<file path="config.mk">
export PLATFORM = asap7
export DESIGN_NAME = grant_accumulator
export DESIGN_NICKNAME = d
export VERILOG_FILES = /design/src/rtl/accum_pkg.sv /design/src/rtl/lane_select.sv /design/src/rtl/grant_accumulator.sv
export SDC_FILE = /design/constraint.sdc
export NUM_CORES = 1
export LEC_CHECK = 0
export BUFFER_PORTS_ARGS = -buffer_cell BUFx2_ASAP7_75t_R
export CAP_MARGIN = 30
export CORE_MARGIN = 3
export CORE_UTILIZATION = 25
export CORNER = TC
export DETAILED_ROUTE_END_ITERATION = 10
export PLACE_DENSITY = 0.56
export SLEW_MARGIN = 30
export SYNTH_ARGS = -nofsm -noshare
export SYNTH_HDL_FRONTEND = slang
export SYNTH_HIERARCHICAL = 1
export SYNTH_MINIMUM_KEEP_SIZE = 0
export SYNTH_SLANG_ARGS = --single-unit
export TNS_END_PERCENT = 30
</file>
<file path="constraint.sdc">
# times in ps, capacitances in fF
create_clock -name clk -period 790 [get_ports clk]
set_input_delay 118.5 -clock clk [delete_from_list [all_inputs] [get_ports clk]]
set_output_delay 118.5 -clock clk [all_outputs]
set_load 1 [all_outputs]
</file>
<file path="src/rtl/accum_pkg.sv">
// Shared defaults and state encoding for the grant accumulator.
package accum_pkg;

  localparam int LANES_DEF  = 4;
  localparam int DATA_W_DEF = 16;
  localparam int SUM_W_DEF  = 24;

  typedef enum logic [1:0] {
    ST_IDLE  = 2'd0,
    ST_ACCUM = 2'd1,
    ST_DRAIN = 2'd2,
    ST_DONE  = 2'd3
  } state_t;

endpackage

</file>
<file path="src/rtl/lane_select.sv">
// One-hot operand mux with one-hot / multi-hot grant detection (purely combinational).
module lane_select
  import accum_pkg::*;
#(
  parameter int LANES  = LANES_DEF,
  parameter int DATA_W = DATA_W_DEF
) (
  input  logic [LANES-1:0]        i_grant,
  input  logic [LANES*DATA_W-1:0] i_data,
  output logic [DATA_W-1:0]       o_operand,
  output logic                    o_one_hot,
  output logic                    o_multi_hot
);

  logic [7:0] w_cnt;

  // Masked OR of all lanes; only meaningful to the caller when the grant is one-hot.
  always_comb begin
    o_operand = {DATA_W{1'b0}};
    w_cnt     = 8'd0;
    for (int i = 0; i < LANES; i++) begin
      o_operand = o_operand | (i_data[i*DATA_W +: DATA_W] & {DATA_W{i_grant[i]}});
      w_cnt     = w_cnt + {7'd0, i_grant[i]};
    end
    o_one_hot   = (w_cnt == 8'd1);
    o_multi_hot = (w_cnt > 8'd1);
  end

endmodule

</file>
<file path="src/rtl/grant_accumulator.sv">
// Accumulates operands from one-hot granted lanes through a two-stage pipeline.
// Define GRANT_ACC_SATURATE_EN to clamp the sum on carry instead of wrapping.
module grant_accumulator
  import accum_pkg::*;
#(
  parameter int LANES  = LANES_DEF,
  parameter int DATA_W = DATA_W_DEF,
  parameter int SUM_W  = SUM_W_DEF
) (
  input  logic                    clk,
  input  logic                    reset,
  input  logic [LANES-1:0]        grant,
  input  logic [LANES*DATA_W-1:0] data_in,
  input  logic                    start,
  input  logic [7:0]              count,
  output logic [LANES-1:0]        ack,
  output logic [SUM_W-1:0]        sum,
  output logic                    busy,
  output logic                    done,
  output logic                    overflow,
  output logic                    grant_err
);

  state_t              r_state;
  logic [7:0]          r_remaining;
  logic [DATA_W-1:0]   r_stage1;
  logic                r_stage1_vld;
  logic [SUM_W-1:0]    r_sum;
  logic                r_busy;
  logic                r_done;
  logic                r_overflow;
  logic                r_grant_err;

  logic [DATA_W-1:0]   w_operand;
  logic                w_one_hot;
  logic                w_multi_hot;
  logic                w_accept;
  logic [SUM_W:0]      w_add;
  logic [SUM_W-1:0]    w_sum_next;

  lane_select #(
    .LANES  (LANES),
    .DATA_W (DATA_W)
  ) u_lane_select (
    .i_grant     (grant),
    .i_data      (data_in),
    .o_operand   (w_operand),
    .o_one_hot   (w_one_hot),
    .o_multi_hot (w_multi_hot)
  );

  // Accept decision and the stage-2 adder with its carry handling.
  always_comb begin
    w_accept = !reset && (r_state == ST_ACCUM) && (r_remaining != 8'd0) && w_one_hot;
    ack      = w_accept ? grant : {LANES{1'b0}};
    w_add    = {1'b0, r_sum} + {{(SUM_W-DATA_W+1){1'b0}}, r_stage1};
`ifdef GRANT_ACC_SATURATE_EN
    w_sum_next = w_add[SUM_W] ? {SUM_W{1'b1}} : w_add[SUM_W-1:0];
`else
    w_sum_next = w_add[SUM_W-1:0];
`endif
  end

  // Control FSM, operand pipeline and sticky status flags.
  always_ff @(posedge clk) begin
    if (reset) begin
      r_state      <= ST_IDLE;
      r_remaining  <= 8'd0;
      r_stage1     <= {DATA_W{1'b0}};
      r_stage1_vld <= 1'b0;
      r_sum        <= {SUM_W{1'b0}};
      r_busy       <= 1'b0;
      r_done       <= 1'b0;
      r_overflow   <= 1'b0;
      r_grant_err  <= 1'b0;
    end else begin
      r_done       <= 1'b0;
      r_stage1_vld <= w_accept;
      if (r_stage1_vld) begin
        r_sum <= w_sum_next;
        if (w_add[SUM_W]) begin
          r_overflow <= 1'b1;
        end
      end
      if (w_accept) begin
        r_stage1    <= w_operand;
        r_remaining <= r_remaining - 8'd1;
      end
      case (r_state)
        ST_IDLE: begin
          if (start) begin
            r_sum       <= {SUM_W{1'b0}};
            r_overflow  <= 1'b0;
            r_grant_err <= 1'b0;
            r_remaining <= count;
            r_busy      <= 1'b1;
            if (count != 8'd0) begin
              r_state <= ST_ACCUM;
            end else begin
              r_state <= ST_DONE;
              r_done  <= 1'b1;
            end
          end
        end
        ST_ACCUM: begin
          if (w_multi_hot) begin
            r_grant_err <= 1'b1;
          end
          if (w_accept && (r_remaining == 8'd1)) begin
            r_state <= ST_DRAIN;
          end
        end
        ST_DRAIN: begin
          // The last operand lands in sum at this edge, so done rises with it.
          r_state <= ST_DONE;
          r_done  <= 1'b1;
        end
        ST_DONE: begin
          r_state <= ST_IDLE;
          r_busy  <= 1'b0;
        end
        default: begin
          r_state <= ST_IDLE;
          r_busy  <= 1'b0;
        end
      endcase
    end
  end

  assign sum       = r_sum;
  assign busy      = r_busy;
  assign done      = r_done;
  assign overflow  = r_overflow;
  assign grant_err = r_grant_err;

endmodule
</file>
; ---- Word level (Yosys, flattened, before mapping)
; Cells that the tools add are included.
[totals]
regBits = 55
output_inout_bits = 32
[op_classes]
n_addsub = 5
order_cmp = 1
n_eq_ne = 8
mux = 23
bitwise_logic = 7
n_reduce_logical = 13
[op_table]
columns = op, n
row1 = $mux W24, 3
row2 = $and A16 B16 Y16, 4
row3 = $or A16 B16 Y16, 3
row4 = $add A24 B16 Y25, 1
row5 = $mux W8, 3
row6 = $add A8 B1 Y8, 2
row7 = $eq A8 B1 Y1 const B, 2
row8 = $reduce_bool A8 Y1, 2
row9 = $mux W1, 9
row10 = $gt A8 B1 Y1 const B, 1
row11 = $pmux W2 S4, 1
row12 = $sub A8 B1 Y8 const B, 1
row13 = $mux W2, 3
row14 = $pmux W1 S2, 3
row15 = $eq A2 B2 Y1 const B, 2
row16 = $logic_and A1 B1 Y1, 4
row17 = $mux W4, 1
row18 = $ne A2 B1 Y1 const B, 2
row19 = $reduce_and A2 Y1, 2
row20 = $reduce_bool A2 Y1, 2
row21 = $reduce_and A3 Y1, 1
row22 = $add A1 B1 Y2, 1
row23 = $eq A2 B1 Y1 const B, 1
row24 = $logic_not A2 Y1, 1
row25 = 2 further kinds, 2

; ---- Depth between registers and ports, before layout
[depth]
ltp_word = 8
ltp_mapped = 13
mapped_depth_nobuf = 12

; ---- Modules after synthesis
; Netlist, hierarchy kept.
[modules_own_cells]
columns = module, instances, cells_per_inst, area_per_inst_um2
row1 = grant_accumulator, 1, 435, 54.092
row2 = lane_select, 1, 43, 5.657

; ---- Worst setup path before layout
; OpenSTA, ideal clock, no wires.
[synth_path]
kind = input -> output
start = input grant[0]
end = output ack[0]
t_arrival_ps = 417.2
slack_ps = 254.3
stages = 11
cell_sequence = BUFx2 > INVx1 > FAx1 > XNOR2x2 > NOR2x1 > INVx1 > OR4x1 > AO21x1 > INVx1 > BUFx2 > AND2x2
[synth_between]
elab_chain_len = 6
[synth_lines]
columns = item, line_no
row1 = from (decl), grant_accumulator.sv:12  ; input logic [LANES-1:0] grant,
row2 = $add A1 B1 Y2, lane_select.sv:23  ; w_cnt = w_cnt + {7'd0, i_grant[i]};
row3 = $add A8 B1 Y8 (2 in series), lane_select.sv:23
row4 = $eq A8 B1 Y1, lane_select.sv:25  ; o_one_hot = (w_cnt == 8'd1);
row5 = via w_one_hot, grant_accumulator.sv:35  ; logic w_one_hot;
row6 = $logic_and A1 B1 Y1, grant_accumulator.sv:54  ; w_accept = !reset && (r_state == ST_ACCUM) && (r_remaining != 8'd0) && w_one_hot;
row7 = $mux W4, grant_accumulator.sv:55  ; ack = w_accept ? grant : {LANES{1'b0}};
row8 = to (decl), grant_accumulator.sv:16  ; output logic [LANES-1:0] ack,
; The timed path passes the listed nets, and every way through them passes these cells.

; ---- Final worst setup path
[layout_path]
start = input grant[1]
end = output ack[1]
; The elaborated chain is that of the path after synthesis.

==> impl_metrics.json <==
{
  "pwr-share-comb_pct": 19.8,
  "ant_nets": 0,
  "slew_headroom_pct": 52.0,
  "clkTransAtPathRegs_ps": 32,
  "ys_types": 38,
  "path_class": "input pin to primary output",
  "crit_chain": "BUFx2, INVx1, FAx1, XNOR2x2, NOR2x1, INVx1, OR4x1, AO21x1, INVx1, AND2x2, BUFx2",
  "seq_area_um2": 16.0,
  "hold_path_class": "register to register",
  "drtIter0Drc": 146,
  "syn2layout_area_growth_pct": 16.6,
  "core_area_um2": 233,
  "syn_avg_cell_area_um2": 0.125,
  "drt-total-wl_um": 1640,
  "drive_above_1_share_pct": 47.9,
  "drv_slew": 0,
  "dieArea_um2": 460,
  "die_w_um": 21.5,
  "grt_pass1_wl_um": 2430,
  "postLayoutCellArea_um2": 69.7,
  "syn_area_um2": 59.7,
  "fill_cells": 1068,
  "worstHoldStart": "sum[21]",
  "wl_per_cell_um": 2.41,
  "multiInputGateArea_um2": 38.8,
  "synth-seq-area-share_pct": 26.8,
  "htreeDepth": 2,
  "required_ps": 672,
  "outcome": "finished, final reports clean",
  "place_congestion": 0.538,
  "cts_setup_buffers": 0,
  "grt_setup_unrepaired": "no",
  "initial_core_util_pct": 25.7,
  "grt_max_degree": 32,
  "synthCells": 478,
  "cpMostUsedCell": "INVx1",
  "cts_tree": "done",
  "cts_hold_buf": 0,
  "dp_hpwl_um": 1340,
  "ioPinCount": 111,
  "post-route-period-util_pct": 73.7,
  "tns_ps": 0,
  "row_count": 56,
  "end_kind": "primary output",
  "syn-num-nets": 559,
  "synthFlopType": "DFFHQNx1",
  "min_to": "sum[21]",
  "root_buffer": "BUFx4",
  "r2r_slack_ps": 385,
  "internal-power_mw": 0.116,
  "p_switching_mw": 0.0472,
  "final_util_pct": 29.9,
  "totalPowerFinal_mw": 0.164,
  "drc_errors": 0,
  "tightest_slew_ps": 154,
  "cts_max_path_buffers": 2,
  "first_pass_iters": 4,
  "final.setup_skew_ps": 4.32,
  "grt_overflow_total": 0,
  "cpPeakStageDelay_ps": 58,
  "place_area_um2": 68.5,
  "insertion_delay_ps": 62,
  "switching_share_pct": 28.8,
  "ys_ff_latch": 55,
  "die_h_um": 21.5,
  "clockPowerShare_pct": 26.0,
  "worst_setup_path_start_kind": "input pin",
  "setup_viol": 0,
  "routed-via-count": 4754,
  "max_freq_ghz": 1.72,
  "vias_per_cell": 6.99,
  "reg2reg_from": "r_stage1[0]",
  "p_leak_nw": 63.7,
  "ys_async_sr_fraction_pct": 0,
  "fin_crit_ps": 583,
  "maxCapViolCount": 0,
  "cts_resized": 0,
  "nets": 649,
  "yosysWarnings": 33,
  "power_frac_seq_pct": 54.1,
  "portBuffers": 110,
  "hold_viol": 0,
  "grt_pass1_vias": 4348,
  "hold_path_depth": 1,
  "vdd_drop_max_mv": 0.651,
  "r2r-end": "sum[18]",
  "antennaDiodeCount": 0,
  "grtUsageTotal_pct": 4.16,
  "r2r_cells": 9,
  "crit_path_top_delay_cell": "FAx1",
  "arrival_ps": 464,
  "cp_max_fo": 18,
  "p_per_area_nw_per_um2": 2350,
  "cts_sinks": 55,
  "cts_buffers": 5
}
-- layer usage --
layer	global-route usage (%)	wire length, um	vias to the layer above
M5	0.990	53	0
M1	-	-	1883
M7	0	0	-
M3	6.75	633	281
M4	4.51	341	47
M2	8.46	610	2543
M6	0	0	0
-- cells in the mapped netlist (8+ instances only) --
cell	n	share of area [%]
DFFHQNx1	55	27
MAJx2	14	3.1
XOR2x2	12	3.2
AO221x1	10	2.4
AO22x1	17	3.7
OR4x1	15	2.6
AND2x2	18	2.6
AOI21x1	10	2.0
OA21x2	23	3.9
OR2x2	21	3.1
AND3x1	17	2.5
AO221x2	8	2.1
BUFx2	22	2.7
INVx1	50	3.7
OAI21x1	11	2.1
OR3x1	19	2.8
AO21x1	19	2.8
OA211x2	29	5.7
NAND2x1	29	4.2
XNOR2x2	13	3.5
NOR2x1	20	2.9
-- flip-flops by register name, summed over array words and instances (netlist names) --
signal / count
done: 1
overflow: 1
sum: 24
r_stage1: 16
r_state: 2
r_stage1_vld: 1
grant_err: 1
busy: 1
r_remaining: 8
-- worst max-delay path by stage --
stage	startpoint	to	slack (ps)
after floorplan	grant[0]	ack[0]	254
after global placement	grant[1]	ack[1]	216
after detailed placement	grant[1]	ack[1]	210
after CTS	grant[0]	ack[1]	209
after global routing	grant[0]	ack[3]	190
final	grant[1]	ack[1]	207
-- cells by family (layout without fill, tap and decap cells) --
kind of cell / Yosys count / in the layout / share of synthesized area, %
adder cells (fa/ha/maj): 16 / 16 / 3.76
buffers and inverters: 81 / 171 / 8.25
XOR/XNOR: 25 / 25 / 6.71
AND/OR/NAND/NOR: 157 / 157 / 24.5
AO/OA/AOI/OAI: 144 / 144 / 29.9
flip-flops: 55 / 55 / 26.8
-- power groups by stage --
stage	Combinational, mW	Clock, mW	Sequential, mW
after floorplan	0.0240	0	0.0913
final	0.0325	0.0426	0.0887
after detailed placement	0.0321	0	0.0923
after global routing	0.0345	0.0458	0.0889
after CTS	0.0322	0.0436	0.0887
after global placement	0.0317	0	0.0923
-- cell usage in the layout (no fill, tap or decap), types with 2 or more instances in the layout --
master,Yosys,routed
NAND2x1,29,29
NAND3x1,4,4
NOR2x1,20,20
XNOR2x2,13,13
AND4x1,6,6
BUFx3,3,2
DFFHQNx1,55,55
OA21x2,23,23
INVx1,50,50
AND5x1,3,3
AND3x1,17,17
BUFx6f,6,2
AO221x1,10,10
AND2x2,18,18
OAI21x1,11,11
AO22x1,17,17
AO21x1,19,19
BUFx4,0,5
MAJx2,14,14
XOR2x2,12,12
AOI21x1,10,10
AO221x2,8,8
OA211x2,29,29
OR2x2,21,21
OA31x2,6,6
OR4x1,15,15
NOR3x1,2,2
AOI211x1,5,5
OA22x2,2,2
BUFx2,22,110
OR3x1,19,19
FAx1,2,2
-- area by class of cell --
type,count,share of cell area [%]
clock buffers,5,0.732
clock inverters,2,0.607
inverters,50,3.14
multi-input cells,342,55.6
flip-flops and latches,55,23.0
well taps,112,4.69
repair buffers,114,12.2
-- worst max-delay path: cells and delay by family --
family | cells | cell delay, ps
XOR/XNOR | 1 | 44
adder cells (fa/ha/maj) | 1 | 58
buffers and inverters | 5 | 130
AND/OR/NAND/NOR | 3 | 82
AO/OA/AOI/OAI | 1 | 26
-- through the flow --
stage                     hold slack [ps]  instances  setup WS [ps]
after CTS                            62.2        678            209
after floorplan                      57.2        478            254
after global routing                 63.6        680            190
after global placement               60.9        671            216
final                                59.9        680            207
after detailed placement             62.8        671            210
(Power assumes the default switching activity.)
